File: config.mk
export PLATFORM = ihp-sg13g2
export DESIGN_NAME = mem_arbiter
export DESIGN_NICKNAME = d
export VERILOG_FILES = /design/src/rtl/mem_arbiter.sv
export SDC_FILE = /design/constraint.sdc
export NUM_CORES = 1
export LEC_CHECK = 0
export ABC_AREA = 1
export BUFFER_PORTS_ARGS = -buffer_cell sg13g2_buf_4
export CAP_MARGIN = 20
export CORE_MARGIN = 25
export CORE_UTILIZATION = 49
export DETAILED_ROUTE_END_ITERATION = 8
export HOLD_SLACK_MARGIN = 0.02
export MAX_ROUTING_LAYER = Metal4
export PLACE_DENSITY_LB_ADDON = 0.25
export SYNTH_ARGS = -nofsm -noshare
export SYNTH_HDL_FRONTEND = slang
export SYNTH_SLANG_ARGS = --single-unit
File: constraint.sdc
create_clock -name clk -period 4.43 [get_ports clk]
set_input_delay 0.443 -clock clk [delete_from_list [all_inputs] [get_ports clk]]
set_output_delay 0.443 -clock clk [all_outputs]
set_load 0.03 [all_outputs]
File: src/rtl/mem_arbiter.sv
// Two-requester arbiter sharing one single-port synchronous memory between
// instruction fetch and data, with data priority, a fetch starvation guard and perf counters.
module mem_arbiter #(
    parameter int unsigned STARVE_LIMIT = 4,
    parameter int unsigned CNT_W        = 32
) (
    input  logic             clk,
    input  logic             rst,
    input  logic             inst_ce_i,
    input  logic [31:0]      inst_addr_i,
    output logic             inst_gnt_o,
    output logic [31:0]      inst_o,
    output logic             inst_rvalid_o,
    input  logic             data_ce_i,
    input  logic             data_we_i,
    input  logic [31:0]      data_addr_i,
    input  logic [31:0]      data_i,
    output logic             data_gnt_o,
    output logic [31:0]      data_o,
    output logic             data_rvalid_o,
    output logic             mem_ce_o,
    output logic             mem_we_o,
    output logic [31:0]      mem_addr_o,
    output logic [31:0]      mem_wdata_o,
    input  logic [31:0]      mem_rdata_i,
    output logic             stall_o,
    output logic [CNT_W-1:0] inst_grants_o,
    output logic [CNT_W-1:0] data_grants_o,
    output logic [CNT_W-1:0] conflict_cnt_o
);

    localparam int unsigned SW = $clog2(STARVE_LIMIT + 1);

    localparam logic [1:0] OWN_NONE = 2'd0;
    localparam logic [1:0] OWN_INST = 2'd1;
    localparam logic [1:0] OWN_DATA = 2'd2;

    logic [SW-1:0]    starve_q, starve_d;
    logic [1:0]       own_q, own_d;
    logic [CNT_W-1:0] igr_q, igr_d;
    logic [CNT_W-1:0] dgr_q, dgr_d;
    logic [CNT_W-1:0] conf_q, conf_d;
    logic             force_inst;
    logic             inst_gnt;
    logic             data_gnt;

    // Grant decision: data wins collisions unless fetch has starved long enough.
    always_comb begin
        force_inst = (starve_q == SW'(STARVE_LIMIT));
        inst_gnt   = 1'b0;
        data_gnt   = 1'b0;
        if (!rst) begin
            data_gnt = data_ce_i & ~(inst_ce_i & force_inst);
            inst_gnt = inst_ce_i & ~data_gnt;
        end
    end

    // Memory port is driven by whichever side holds the grant, zero when idle.
    always_comb begin
        mem_ce_o    = inst_gnt | data_gnt;
        mem_we_o    = 1'b0;
        mem_addr_o  = '0;
        mem_wdata_o = '0;
        if (inst_gnt) begin
            mem_addr_o = inst_addr_i;
        end else if (data_gnt) begin
            mem_we_o    = data_we_i;
            mem_addr_o  = data_addr_i;
            mem_wdata_o = data_i;
        end
    end

    assign inst_gnt_o = inst_gnt;
    assign data_gnt_o = data_gnt;
    assign stall_o    = ~rst & ((inst_ce_i & ~inst_gnt) | (data_ce_i & ~data_gnt));

    always_comb begin
        starve_d = '0;
        if (inst_ce_i && !inst_gnt) begin
            starve_d = force_inst ? starve_q : starve_q + SW'(1);
        end
        own_d = OWN_NONE;
        if (inst_gnt) begin
            own_d = OWN_INST;
        end else if (data_gnt && !data_we_i) begin
            own_d = OWN_DATA;
        end
        igr_d  = igr_q + CNT_W'(inst_gnt);
        dgr_d  = dgr_q + CNT_W'(data_gnt);
        conf_d = conf_q + CNT_W'(inst_ce_i & data_ce_i);
    end

    always_ff @(posedge clk or posedge rst) begin
        if (rst) begin
            starve_q <= '0;
            own_q    <= OWN_NONE;
            igr_q    <= '0;
            dgr_q    <= '0;
            conf_q   <= '0;
        end else begin
            starve_q <= starve_d;
            own_q    <= own_d;
            igr_q    <= igr_d;
            dgr_q    <= dgr_d;
            conf_q   <= conf_d;
        end
    end

    // Read data is valid one cycle after the grant; the non-owner sees zero.
    assign inst_rvalid_o  = (own_q == OWN_INST);
    assign data_rvalid_o  = (own_q == OWN_DATA);
    assign inst_o         = inst_rvalid_o ? mem_rdata_i : '0;
    assign data_o         = data_rvalid_o ? mem_rdata_i : '0;
    assign inst_grants_o  = igr_q;
    assign data_grants_o  = dgr_q;
    assign conflict_cnt_o = conf_q;

endmodule

==> flow_results.xml, run 1 <==
<?xml version="1.0" encoding="UTF-8"?>
<metrics>
  <group name="worst_setup_path">
    <metric name="path_max_fanout" unit="">7</metric>
    <metric name="timing.setup.critical_path_class" unit="">input port to flop</metric>
    <metric name="slowest_delay" unit="ns">0.27</metric>
    <metric name="cp_required" unit="ns">4.60</metric>
    <metric name="worst-path-buf-inv" unit="">1</metric>
    <metric name="endpoint_kind" unit="">flop</metric>
    <metric name="worst_path_dominant_cell_family" unit="">simple AND/OR/NAND/NOR gates</metric>
    <metric name="timing.critical_path.slowest_stage_cell" unit="">nor3_2</metric>
    <metric name="cp.arrival" unit="ns">3.40</metric>
    <metric name="timing.critical_path.from_type" unit="">input port</metric>
  </group>
  <group name="power_and_ir_drop">
    <metric name="power.leakage" unit="uW">0.369</metric>
    <metric name="power.density" unit="nW/um2">168</metric>
    <metric name="share_comb_of_total_power" unit="%">18.0</metric>
    <metric name="fin_total_pwr" unit="uW">2660</metric>
    <metric name="swShare" unit="%">21.1</metric>
    <metric name="internal_cell_power" unit="uW">2100</metric>
    <metric name="p_switching" unit="uW">562</metric>
    <metric name="p_clk_share" unit="%">30.5</metric>
    <metric name="vdd_ir_drop_max" unit="mV">1.87</metric>
    <metric name="seq_power_share" unit="%">51.6</metric>
  </group>
  <group name="clocking">
    <metric name="post_cts.repair.setup_buffers" unit="">0</metric>
    <metric name="htreeDepth" unit="">4</metric>
    <metric name="post_cts.resized_instances" unit="">0</metric>
    <metric name="max-clock-path-buffers" unit="">2</metric>
    <metric name="cts_inserted_buffers" unit="">17</metric>
    <metric name="cts.sink_count" unit="">101</metric>
    <metric name="tritoncts_clock_tree" unit="">built</metric>
    <metric name="post_cts_hold_buffer_count" unit="">0</metric>
    <metric name="worst_skew_pair.late_latency" unit="ns">0.29</metric>
    <metric name="clock_pin_slew_on_the_worst_setup_and_hold_paths" unit="ns">0.03</metric>
    <metric name="cts-root-buf" unit="">buf_8</metric>
  </group>
  <group name="status">
    <metric name="violations" unit="">max-fanout violations</metric>
    <metric name="status" unit="">complete, but fails checks</metric>
  </group>
  <group name="layout">
    <metric name="nets" unit="">1160</metric>
    <metric name="total_of_fill_cells_in_the_finished_design" unit="">685</metric>
    <metric name="share_of_cells_above_drive_strength_1" unit="%">39.5</metric>
    <metric name="num_antenna_cells" unit="">0</metric>
    <metric name="layout-area-overhead-vs-synth" unit="%">65.2</metric>
  </group>
  <group name="global_route">
    <metric name="global_route.usage.total" unit="%">17.2</metric>
    <metric name="grt_antenna_before_repair" unit="">0</metric>
    <metric name="grt_pass1_vias" unit="">5547</metric>
    <metric name="grt_remaining_overflow" unit="">0</metric>
    <metric name="grt_first_pass_wirelength" unit="mm">47.9</metric>
    <metric name="grt_max_degree" unit="">17</metric>
  </group>
  <group name="sta">
    <metric name="setup-violations-final" unit="">0</metric>
    <metric name="fin_crit_period" unit="ns">3.23</metric>
    <metric name="timing.final.max_slew_violations" unit="">0</metric>
    <metric name="worst_hold_slack" unit="ns">0.282</metric>
    <metric name="final-hold-violation-count" unit="">0</metric>
    <metric name="setup_clock_skew_after_layout" unit="ns">0.00938</metric>
    <metric name="final_min_period_over_clock_period" unit="%">72.9</metric>
    <metric name="timing.max_slew.rel_slack" unit="%">88.6</metric>
    <metric name="timing_worst_slew_pin_value" unit="ns">0.286</metric>
    <metric name="unrepaired_setup_endpoints_after_global_routing" unit="">false</metric>
    <metric name="pins_over_their_fanout_limit" unit="">1</metric>
    <metric name="finalSetupTns" unit="ns">0</metric>
    <metric name="top_achievable_clock_speed" unit="GHz">0.309</metric>
  </group>
  <group name="die">
    <metric name="core_footprint" unit="um2">18900</metric>
    <metric name="dieWidth" unit="um">190</metric>
    <metric name="die_height" unit="um">190</metric>
    <metric name="floorplan.die_area" unit="um2">36000</metric>
    <metric name="io-pin-count" unit="">364</metric>
    <metric name="placementRows" unit="">36</metric>
    <metric name="initial_utilization" unit="%">50.4</metric>
    <metric name="taps" unit="">0</metric>
  </group>
  <group name="routing">
    <metric name="metal4RoutedLength" unit="um">918</metric>
    <metric name="vias" unit="">5456</metric>
    <metric name="detail_route.drc_violations" unit="">0</metric>
    <metric name="metal3_wirelength" unit="mm">14.3</metric>
    <metric name="vias_per_cell" unit="">5.27</metric>
    <metric name="detail_route.wirelength" unit="mm">33.8</metric>
    <metric name="metal2Wirelength" unit="mm">18.6</metric>
    <metric name="drtAntennaViolNets" unit="">0</metric>
    <metric name="drt_pass1_iterations" unit="">4</metric>
    <metric name="wl_per_cell" unit="um">32.6</metric>
    <metric name="first_iter_violations" unit="">321</metric>
  </group>
  <group name="place">
    <metric name="detailedPlacementHpwl" unit="mm">28.3</metric>
    <metric name="place.gp.congestion" unit="">0.837</metric>
    <metric name="portBuffers" unit="">363</metric>
  </group>
  <group name="logic_synthesis">
    <metric name="post_syn_nets" unit="">756</metric>
    <metric name="netlist_instances" unit="">623</metric>
    <metric name="synth.cell_area" unit="um2">9550</metric>
    <metric name="synth_sequential_area_ratio" unit="%">51.8</metric>
    <metric name="avgSynthCellArea" unit="um2">15.3</metric>
    <metric name="register_bit_count_reported_by_yosys" unit="">101</metric>
    <metric name="synth_cell_types" unit="">25</metric>
    <metric name="yosys_warnings" unit="">1</metric>
  </group>
  <group name="flow_run">
    <metric name="cap_violations" unit="">0</metric>
  </group>
  <group name="worst_hold_path">
    <metric name="min-delay-path-class" unit="">input port to flop</metric>
  </group>
</metrics>
registers in the layout, indices dropped and copies added, names as in the netlist:
register        cells
own_q               2
conflict_cnt_o     32
inst_grants_o      32
data_grants_o      32
starve_q            3
synthesized netlist by cell type:
cell      instances  area share (%)
inv_1           109             6.2
dfrbpq_1        101              52
nor2_1           80             6.1
nand2_1          69             5.2
nor2b_1          56             5.3
xnor2_1          45             6.8
o21ai_1          37             3.5
xor2_1           30             4.6
nand3_1          17             1.6
buf_1            16             1.2
a21oi_1          11             1.0
nor3_2           11             1.9
nand2_2           8            0.91
nand4_1           8            0.91
nor3_1            7            0.66
nor2b_2           6            0.80
and2_1            3            0.28
nor2_2            2            0.23
a22oi_1           1            0.11
and3_1            1            0.13
buf_4             1            0.15
inv_2             1           0.076
inv_8             1            0.19
nand3b_1          1            0.13
nor4_1            1            0.11
layout by cell type, fill, tap and decap left out, drive strengths merged:
cell / count
buf: 419
a22oi: 1
xor2: 30
and3: 1
nand4: 8
nand3b: 1
o21ai: 37
nand2: 77
nor2b: 62
and2: 3
dfrbpq: 101
nor2: 82
nor3: 18
xnor2: 45
inv: 122
a21oi: 11
nand3: 17
nor4: 1
path summary, 6_finish.rpt:
| path | start | end | slack, ns | cells after the start |
|---|---|---|---|---|
| worst max-delay path | inst_ce_i | conflict_cnt_o[29] | 1.20 | 25 |
| worst min-delay path | data_we_i | own_q[1] | 0.28 | 2 |
| worst min register to register | conflict_cnt_o[28] | conflict_cnt_o[28] | 0.29 | 1 |
| worst max register to register | conflict_cnt_o[0] | conflict_cnt_o[29] | 1.25 | 23 |
| max in group asynchronous | rst | conflict_cnt_o[7] | 3.10 | 6 |
| min in group asynchronous | rst | starve_q[2] | 0.37 | 2 |
through the flow:
step,instance area (um2),worst slack [ns],instances,util (%)
after floorplan,9550,1.65,623,-
after detailed placement,15000,1.27,1008,79.1
after global routing,15800,0.912,1036,83.3
after global placement,15000,1.41,1008,79.1
final,15800,1.20,1036,83.3
after CTS,15800,1.26,1036,83.3
metal layers:
metal	global-route usage, %	share of wire [%]
Metal3	18.5	42
Metal2	32.5	55
Metal5	-	0
Metal4	0.160	2.7
final cells by class:
cell class	instances	area [um2]	area share [%]
clock buffer	17	749	4.75
clock inverter	11	59.9	0.379
inverter	111	619	3.92
multi-input combinational	394	3860	24.4
sequential	101	4950	31.3
timing repair buffer	402	5550	35.2
power groups by stage:
stage	Combinational [uW]	Clock, uW	Sequential, uW
2_1_floorplan	150	0	1440
3_3_place_gp	469	0	1380
5_1_grt	502	858	1380
3_5_place_dp	476	0	1380
6_report	477	811	1370
4_1_cts	479	821	1370
cells by family after synthesis:
| logic type | Yosys count | synth area share [%] |
|---|---|---|
| AOI/OAI and AO/OA | 49 | 4.67 |
| DFF | 101 | 51.8 |
| xor gates and xnor gates | 75 | 11.4 |
| and+or+nand+nor | 270 | 24.3 |
| buffers and inverters | 128 | 7.84 |
No activity file was read; power rests on OpenSTA's default activity.
==> run 2: changes to the inputs <==
--- a/config.mk
+++ b/config.mk
@@ -9,7 +9,7 @@
 export BUFFER_PORTS_ARGS = -buffer_cell sg13g2_buf_4
 export CAP_MARGIN = 20
 export CORE_MARGIN = 25
-export CORE_UTILIZATION = 49
+export CORE_UTILIZATION = 41
 export DETAILED_ROUTE_END_ITERATION = 8
 export HOLD_SLACK_MARGIN = 0.02
 export MAX_ROUTING_LAYER = Metal4
==> constraint.sdc (replaced) <==
create_clock -name clk -period 2.7 [get_ports clk]
set_input_delay 0.27 -clock clk [delete_from_list [all_inputs] [get_ports clk]]
set_output_delay 0.27 -clock clk [all_outputs]
set_load 0.03 [all_outputs]
==> run 2 against run 1 <==
The flow still finishes with violations (max-fanout violations). Flip-flop and latch count unchanged. Hold slack got worse by 0.17 ns. Sequential share of layout area decreased by 0.51 points. Global-route usage decreased by 2.3 points. Worst setup slack got worse by 1.0 ns. Non-clock buffer count increased by 27. Combinational power increased by 64%. Sequential power increased by 64%. Largest cell class unchanged. Highest routed layer unchanged.
==> flow_results.xml, run 2 (synthesis gave the netlist of run 1 again) <==
<?xml version="1.0" encoding="UTF-8"?>
<metrics>
  <group name="layout">
    <metric name="finish.utilization" unit="%">71.5</metric>
    <metric name="layout-area-overhead-vs-synth" unit="%">67.9</metric>
    <metric name="stdcell_count" unit="">1063</metric>
    <metric name="commonest_non_fill_non_tap_cells_in_the_layout" unit="">buf_4 (364), inv_1 (120), dfrbpq_1 (101)</metric>
    <metric name="share_of_cells_above_drive_strength_1" unit="%">40.0</metric>
    <metric name="total_of_fill_cells_in_the_finished_design" unit="">1041</metric>
    <metric name="nets" unit="">1187</metric>
    <metric name="final_common_cell" unit="">buf_4</metric>
    <metric name="num_antenna_cells" unit="">0</metric>
  </group>
  <group name="power_and_ir_drop">
    <metric name="fin_total_pwr" unit="uW">4360</metric>
    <metric name="share_comb_of_total_power" unit="%">17.9</metric>
    <metric name="power.leakage" unit="uW">0.556</metric>
    <metric name="internal_cell_power" unit="uW">3450</metric>
    <metric name="vdd_ir_drop_max" unit="mV">11.1</metric>
    <metric name="p_clk_share" unit="%">30.6</metric>
    <metric name="seq_power_share" unit="%">51.6</metric>
    <metric name="p_switching" unit="uW">914</metric>
    <metric name="power.density" unit="nW/um2">272</metric>
    <metric name="swShare" unit="%">21.0</metric>
  </group>
  <group name="clocking">
    <metric name="tritoncts_clock_tree" unit="">built</metric>
    <metric name="cts-root-buf" unit="">buf_8</metric>
    <metric name="clock_pin_slew_on_the_worst_setup_and_hold_paths" unit="ns">0.03</metric>
    <metric name="worst_skew_pair.late_latency" unit="ns">0.29</metric>
    <metric name="post_cts_hold_buffer_count" unit="">0</metric>
    <metric name="cts.sink_count" unit="">101</metric>
    <metric name="max-clock-path-buffers" unit="">2</metric>
    <metric name="cts_inserted_buffers" unit="">17</metric>
    <metric name="htreeDepth" unit="">4</metric>
  </group>
  <group name="sta">
    <metric name="setup_clock_skew_after_layout" unit="ns">0.00883</metric>
    <metric name="timing.final.max_slew_violations" unit="">0</metric>
    <metric name="final_min_period_over_clock_period" unit="%">92.6</metric>
    <metric name="pins_over_their_fanout_limit" unit="">1</metric>
    <metric name="worst_hold_slack" unit="ns">0.114</metric>
    <metric name="timing_worst_slew_pin_value" unit="ns">0.311</metric>
    <metric name="setup-violations-final" unit="">0</metric>
    <metric name="finalSetupTns" unit="ns">0</metric>
    <metric name="top_achievable_clock_speed" unit="GHz">0.400</metric>
    <metric name="timing.max_slew.rel_slack" unit="%">87.6</metric>
    <metric name="fin_crit_period" unit="ns">2.50</metric>
    <metric name="final-hold-violation-count" unit="">0</metric>
  </group>
  <group name="global_route">
    <metric name="grt_first_pass_wirelength" unit="mm">48.0</metric>
    <metric name="grt_max_degree" unit="">17</metric>
    <metric name="global_route.usage.total" unit="%">14.9</metric>
    <metric name="grt_antenna_before_repair" unit="">0</metric>
    <metric name="grt_pass1_vias" unit="">5614</metric>
    <metric name="grt_remaining_overflow" unit="">0</metric>
  </group>
  <group name="status">
    <metric name="violations" unit="">max-fanout violations</metric>
    <metric name="status" unit="">complete, but fails checks</metric>
  </group>
  <group name="routing">
    <metric name="drt_pass1_iterations" unit="">4</metric>
    <metric name="vias_per_cell" unit="">5.11</metric>
    <metric name="drtAntennaViolNets" unit="">0</metric>
    <metric name="detail_route.wirelength" unit="mm">34.2</metric>
    <metric name="detail_route.drc_violations" unit="">0</metric>
    <metric name="wl_per_cell" unit="um">32.2</metric>
    <metric name="first_iter_violations" unit="">294</metric>
    <metric name="vias" unit="">5429</metric>
  </group>
  <group name="worst_setup_path">
    <metric name="r2r_end" unit="">conflict_cnt_o[31]</metric>
    <metric name="path_max_fanout" unit="">7</metric>
    <metric name="timing.setup.critical_path_class" unit="">flop to flop</metric>
    <metric name="critical_path.endpoint" unit="">conflict_cnt_o[31]</metric>
    <metric name="endpoint_kind" unit="">flop</metric>
    <metric name="cp.arrival" unit="ns">2.67</metric>
    <metric name="setup_slack_of_the_worst_register_to_register_path" unit="ns">0.20</metric>
    <metric name="cp-startpoint" unit="">conflict_cnt_o[0]</metric>
    <metric name="worstRegToRegCells" unit="">24</metric>
    <metric name="crit-reg2reg-launch" unit="">conflict_cnt_o[0]</metric>
    <metric name="timing.critical_path.from_type" unit="">flop</metric>
    <metric name="cp_required" unit="ns">2.87</metric>
  </group>
  <group name="die">
    <metric name="dieWidth" unit="um">203</metric>
    <metric name="placementRows" unit="">39</metric>
    <metric name="die_height" unit="um">203</metric>
    <metric name="core_footprint" unit="um2">22400</metric>
    <metric name="taps" unit="">0</metric>
    <metric name="io-pin-count" unit="">364</metric>
    <metric name="floorplan.die_area" unit="um2">41100</metric>
    <metric name="initial_utilization" unit="%">42.6</metric>
  </group>
  <group name="place">
    <metric name="dp.cells" unit="">1024</metric>
    <metric name="portBuffers" unit="">363</metric>
    <metric name="place.gp.congestion" unit="">0.923</metric>
    <metric name="detailedPlacementHpwl" unit="mm">30.0</metric>
  </group>
  <group name="worst_hold_path">
    <metric name="min-delay-path-class" unit="">input port to flop</metric>
  </group>
  <group name="flow_run">
    <metric name="cap_violations" unit="">0</metric>
  </group>
</metrics>
[run 2: worst max-delay path: stages, from the launching register on]
cell and delay, ns:
dfrbpq_1 0.20, nor2b_2 0.14, nand2_2 0.06, nor2b_2 0.07
nand2_2 0.07, nor2b_2 0.07, nand2_2 0.06, nor2b_2 0.07
nand2_2 0.07, nor2b_2 0.06, nand2_1 0.09, nor2b_2 0.08
nand2_2 0.07, nor2b_2 0.08, nand2_2 0.08, nor2b_2 0.08
nand2_2 0.07, nor2b_2 0.08, nand2_2 0.06, nor2b_1 0.08
nand3_1 0.16, buf_1 0.12, nor3_2 0.21, nand3_1 0.15
xnor2_1 0.12
[run 2: cell type report]
type	instances	area, um2	share of cell area, %
Inverter	111	619	3.86
Sequential cell	101	4950	30.8
Clock inverter	11	59.9	0.373
Multi-Input combinational cell	394	3910	24.4
Clock buffer	17	749	4.67
Timing Repair Buffer	429	5760	35.9
[run 2: through the flow]
stage | worst slack (ns) | instance area, um2
after floorplan | 0.0772 | 9550
after global placement | -0.00811 | 15100
after detailed placement | -0.151 | 15100
after CTS | 0.00363 | 15900
after global routing | -0.0241 | 16000
final | 0.198 | 16000
[run 2: worst min-delay path by stage]
stage / startpoint / endpoint / depth (start not counted)
floorplan: starve_q[0] / starve_q[0] / 1
global placement: starve_q[0] / starve_q[0] / 1
detailed placement: conflict_cnt_o[31] / conflict_cnt_o[31] / 1
CTS: data_we_i / own_q[1] / 2
global route: data_we_i / own_q[1] / 2
finish: data_we_i / own_q[1] / 2
[run 2: power by group through the flow]
stage / combinational (uW) / clock [uW] / sequential, uW
detailed placement: 783 / 0 / 2260
CTS: 784 / 1360 / 2250
global placement: 777 / 0 / 2260
global route: 827 / 1420 / 2260
finish: 780 / 1330 / 2250
floorplan: 245 / 0 / 2360
[run 2: what timing repair did]
action	CTS	global route
pin swaps	1	10
setup buffers	1	10
gates resized for setup	0	13
setup endpoints to repair	1	17
endpoints found under the hold margin	0	0
[run 2: layer usage]
metal   share of wire [%]  routed length (um)  GRT usage [%]  up-vias
Metal1                  -                   -              -     2846
Metal4                2.9                 989          0.327        0
Metal5                  0                   0              -        -
Metal3                 42               14300           16.5       93
Metal2                 55               18900           27.5     2490
==> run 3: changes to the inputs <==
--- a/config.mk
+++ b/config.mk
@@ -11,7 +11,7 @@
 export CORE_MARGIN = 25
 export CORE_UTILIZATION = 41
 export DETAILED_ROUTE_END_ITERATION = 8
-export HOLD_SLACK_MARGIN = 0.02
+export GPL_TIMING_DRIVEN = 0
 export MAX_ROUTING_LAYER = Metal4
 export PLACE_DENSITY_LB_ADDON = 0.25
 export SYNTH_ARGS = -nofsm -noshare
==> run 3 against run 2 <==
The flow still finishes with violations (max-fanout violations). Sequential power about the same. Combinational power grew 0.8%. Flip-flop and latch count stayed put. Die area stayed put. Sequential share of layout area fell by 0.31 points. Clock skew rose by 0.0019 ns. Worst setup slack worse by 0.050 ns. Cell count increased by 1.6%. Critical path depth grew 1. Count of clock-buffer cells in the layout unchanged. Global-route usage rose by 0.34 points. First-iteration DRC count fell by 10%. Critical path type unchanged. Critical endpoint is now conflict_cnt_o[30]. Largest cell class unchanged.
==> flow_results.xml, run 3 (synthesis gave the netlist of run 1 again) <==
<?xml version="1.0" encoding="UTF-8"?>
<metrics>
  <group name="worst_setup_path">
    <metric name="critical_path.endpoint" unit="">conflict_cnt_o[30]</metric>
    <metric name="cp.arrival" unit="ns">2.72</metric>
    <metric name="slowest_delay" unit="ns">0.21</metric>
    <metric name="worst_path_most_repeated_cell" unit="">nor2b_2</metric>
    <metric name="cp-startpoint" unit="">conflict_cnt_o[0]</metric>
    <metric name="cp_required" unit="ns">2.87</metric>
    <metric name="timing.setup.critical_path_class" unit="">flop to flop</metric>
    <metric name="timing.critical_path.from_type" unit="">flop</metric>
    <metric name="worstRegToRegCells" unit="">25</metric>
    <metric name="endpoint_kind" unit="">flop</metric>
    <metric name="path_max_fanout" unit="">7</metric>
    <metric name="timing.critical_path.slowest_stage_cell" unit="">dfrbpq_1</metric>
    <metric name="crit-reg2reg-launch" unit="">conflict_cnt_o[0]</metric>
    <metric name="setup_slack_of_the_worst_register_to_register_path" unit="ns">0.15</metric>
    <metric name="r2r_end" unit="">conflict_cnt_o[30]</metric>
  </group>
  <group name="clocking">
    <metric name="worst_skew_pair.late_latency" unit="ns">0.30</metric>
    <metric name="cts.sink_count" unit="">101</metric>
    <metric name="cts-root-buf" unit="">buf_8</metric>
    <metric name="max-clock-path-buffers" unit="">2</metric>
    <metric name="htreeDepth" unit="">4</metric>
    <metric name="tritoncts_clock_tree" unit="">built</metric>
    <metric name="cts_inserted_buffers" unit="">17</metric>
    <metric name="clock_pin_slew_on_the_worst_setup_and_hold_paths" unit="ns">0.03</metric>
  </group>
  <group name="flow_run">
    <metric name="cap_violations" unit="">0</metric>
  </group>
  <group name="power_and_ir_drop">
    <metric name="vdd_ir_drop_max" unit="mV">6.24</metric>
    <metric name="internal_cell_power" unit="uW">3450</metric>
    <metric name="power.leakage" unit="uW">0.547</metric>
    <metric name="p_switching" unit="uW">918</metric>
    <metric name="share_comb_of_total_power" unit="%">18.0</metric>
    <metric name="power.density" unit="nW/um2">270</metric>
    <metric name="seq_power_share" unit="%">51.4</metric>
    <metric name="p_clk_share" unit="%">30.6</metric>
    <metric name="swShare" unit="%">21.0</metric>
  </group>
  <group name="status">
    <metric name="status" unit="">complete, but fails checks</metric>
    <metric name="violations" unit="">max-fanout violations</metric>
  </group>
  <group name="routing">
    <metric name="metal4RoutedLength" unit="um">929</metric>
    <metric name="vias_per_cell" unit="">5.11</metric>
    <metric name="detail_route.wirelength" unit="mm">35.2</metric>
    <metric name="drtAntennaViolNets" unit="">0</metric>
    <metric name="wl_per_cell" unit="um">32.6</metric>
    <metric name="drt_pass1_iterations" unit="">4</metric>
    <metric name="first_iter_violations" unit="">264</metric>
    <metric name="detail_route.drc_violations" unit="">0</metric>
    <metric name="metal3_wirelength" unit="mm">14.6</metric>
    <metric name="vias" unit="">5519</metric>
    <metric name="metal2Wirelength" unit="mm">19.7</metric>
  </group>
  <group name="sta">
    <metric name="timing_worst_slew_pin_value" unit="ns">0.234</metric>
    <metric name="timing.final.max_slew_violations" unit="">0</metric>
    <metric name="unrepaired_setup_endpoints_after_global_routing" unit="">true</metric>
    <metric name="timing.final.ws_setup" unit="ns">0.149</metric>
    <metric name="setup-violations-final" unit="">0</metric>
    <metric name="finalSetupTns" unit="ns">0</metric>
    <metric name="pins_over_their_fanout_limit" unit="">1</metric>
    <metric name="setup_clock_skew_after_layout" unit="ns">0.0107</metric>
    <metric name="final_min_period_over_clock_period" unit="%">94.5</metric>
    <metric name="fin_crit_period" unit="ns">2.55</metric>
    <metric name="timing.max_slew.rel_slack" unit="%">90.7</metric>
    <metric name="worst_hold_slack" unit="ns">0.104</metric>
    <metric name="final-hold-violation-count" unit="">0</metric>
    <metric name="top_achievable_clock_speed" unit="GHz">0.392</metric>
  </group>
  <group name="layout">
    <metric name="commonest_non_fill_non_tap_cells_in_the_layout" unit="">buf_4 (366), inv_1 (120), dfrbpq_1 (100)</metric>
    <metric name="layout.area.seq" unit="um2">4950</metric>
    <metric name="share_of_cells_above_drive_strength_1" unit="%">40.0</metric>
    <metric name="post-route-cell-area" unit="um2">16200</metric>
    <metric name="layout-area-overhead-vs-synth" unit="%">69.7</metric>
    <metric name="total_of_fill_cells_in_the_finished_design" unit="">1029</metric>
    <metric name="final_common_cell" unit="">buf_4</metric>
    <metric name="num_antenna_cells" unit="">0</metric>
    <metric name="nets" unit="">1204</metric>
    <metric name="multi_input_comb_area" unit="um2">3920</metric>
  </group>
  <group name="global_route">
    <metric name="grt_antenna_before_repair" unit="">0</metric>
    <metric name="grt_pass1_vias" unit="">5658</metric>
    <metric name="grt_first_pass_wirelength" unit="mm">48.8</metric>
    <metric name="grt_remaining_overflow" unit="">0</metric>
    <metric name="grt_max_degree" unit="">17</metric>
    <metric name="global_route.usage.total" unit="%">15.3</metric>
  </group>
  <group name="die">
    <metric name="io-pin-count" unit="">364</metric>
    <metric name="core_footprint" unit="um2">22400</metric>
    <metric name="placementRows" unit="">39</metric>
    <metric name="floorplan.die_area" unit="um2">41100</metric>
    <metric name="taps" unit="">0</metric>
    <metric name="initial_utilization" unit="%">42.6</metric>
    <metric name="die_height" unit="um">203</metric>
    <metric name="dieWidth" unit="um">203</metric>
  </group>
  <group name="place">
    <metric name="place.gp.congestion" unit="">0.907</metric>
    <metric name="worst_slack_after_detailed_placement" unit="ns">-0.688</metric>
    <metric name="portBuffers" unit="">363</metric>
    <metric name="dpl-instance-area" unit="um2">15100</metric>
    <metric name="detailedPlacementHpwl" unit="mm">30.7</metric>
  </group>
  <group name="worst_hold_path">
    <metric name="min-delay-path-class" unit="">input port to flop</metric>
    <metric name="timing.hold.worst_path_depth" unit="">2</metric>
  </group>
</metrics>
run 3: changes by cell type in the layout (fill, tap and decap cells not counted), sizes merged:
cell,delta
buf,+17
run 3: metrics by stage:
stage          power, uW  cells  util [%]
3_3_place_gp        3020    986      66.1
2_1_floorplan       2600    623         -
6_report            4370   1080      72.3
3_5_place_dp        3050   1019      67.2
4_1_cts             4390   1058      71.4
5_1_grt             4510   1080      72.3
run 3: critical path: cells and delay by family, from the launching register on:
kind / cells / cell delay, ns
flops: 1 / 0.21
simple gates: 22 / 1.93
buf+inv: 2 / 0.22
xor+xnor: 1 / 0.09
run 3: final cells by class:
type                       count  share of cell area (%)
buffer                        17                   0.806
clock buffer                  17                    4.62
clock inverter                11                   0.369
inverter                     111                    3.82
multi-input combinational    394                    24.2
sequential                   101                    30.5
timing repair buffer         429                    35.7
run 3: repair_timing:
item	in CTS	in global routing
gates resized for setup	8	11
endpoints found under the setup margin	24	23
pin swaps	11	19
gates cloned	0	0
setup buffers	11	22
hold buffers	0	0
run 3: how the worst min path moves through the flow:
stage / start / to / slack, ns
after detailed placement: conflict_cnt_o[31] / conflict_cnt_o[31] / 0.28
after CTS: data_we_i / own_q[1] / 0.09
final: data_we_i / own_q[1] / 0.10
after global placement: conflict_cnt_o[31] / conflict_cnt_o[31] / 0.27
after floorplan: starve_q[0] / starve_q[0] / 0.26
after global routing: data_we_i / own_q[1] / 0.06
run 3: per-layer routing:
layer | share of wire, % | global-route usage, % | vias to the layer above
Metal3 | 41 | 16.6 | 105
Metal1 | - | - | 2874
Metal5 | 0 | - | -
Metal4 | 2.6 | 0.0528 | 0
Metal2 | 56 | 28.7 | 2540
run 3: power groups by stage:
stage	logic [uW]	clock network, uW	registers [uW]
6_report	786	1340	2250
5_1_grt	833	1410	2260
4_1_cts	790	1350	2250
3_5_place_dp	786	0	2260
3_3_place_gp	763	0	2260
2_1_floorplan	245	0	2360
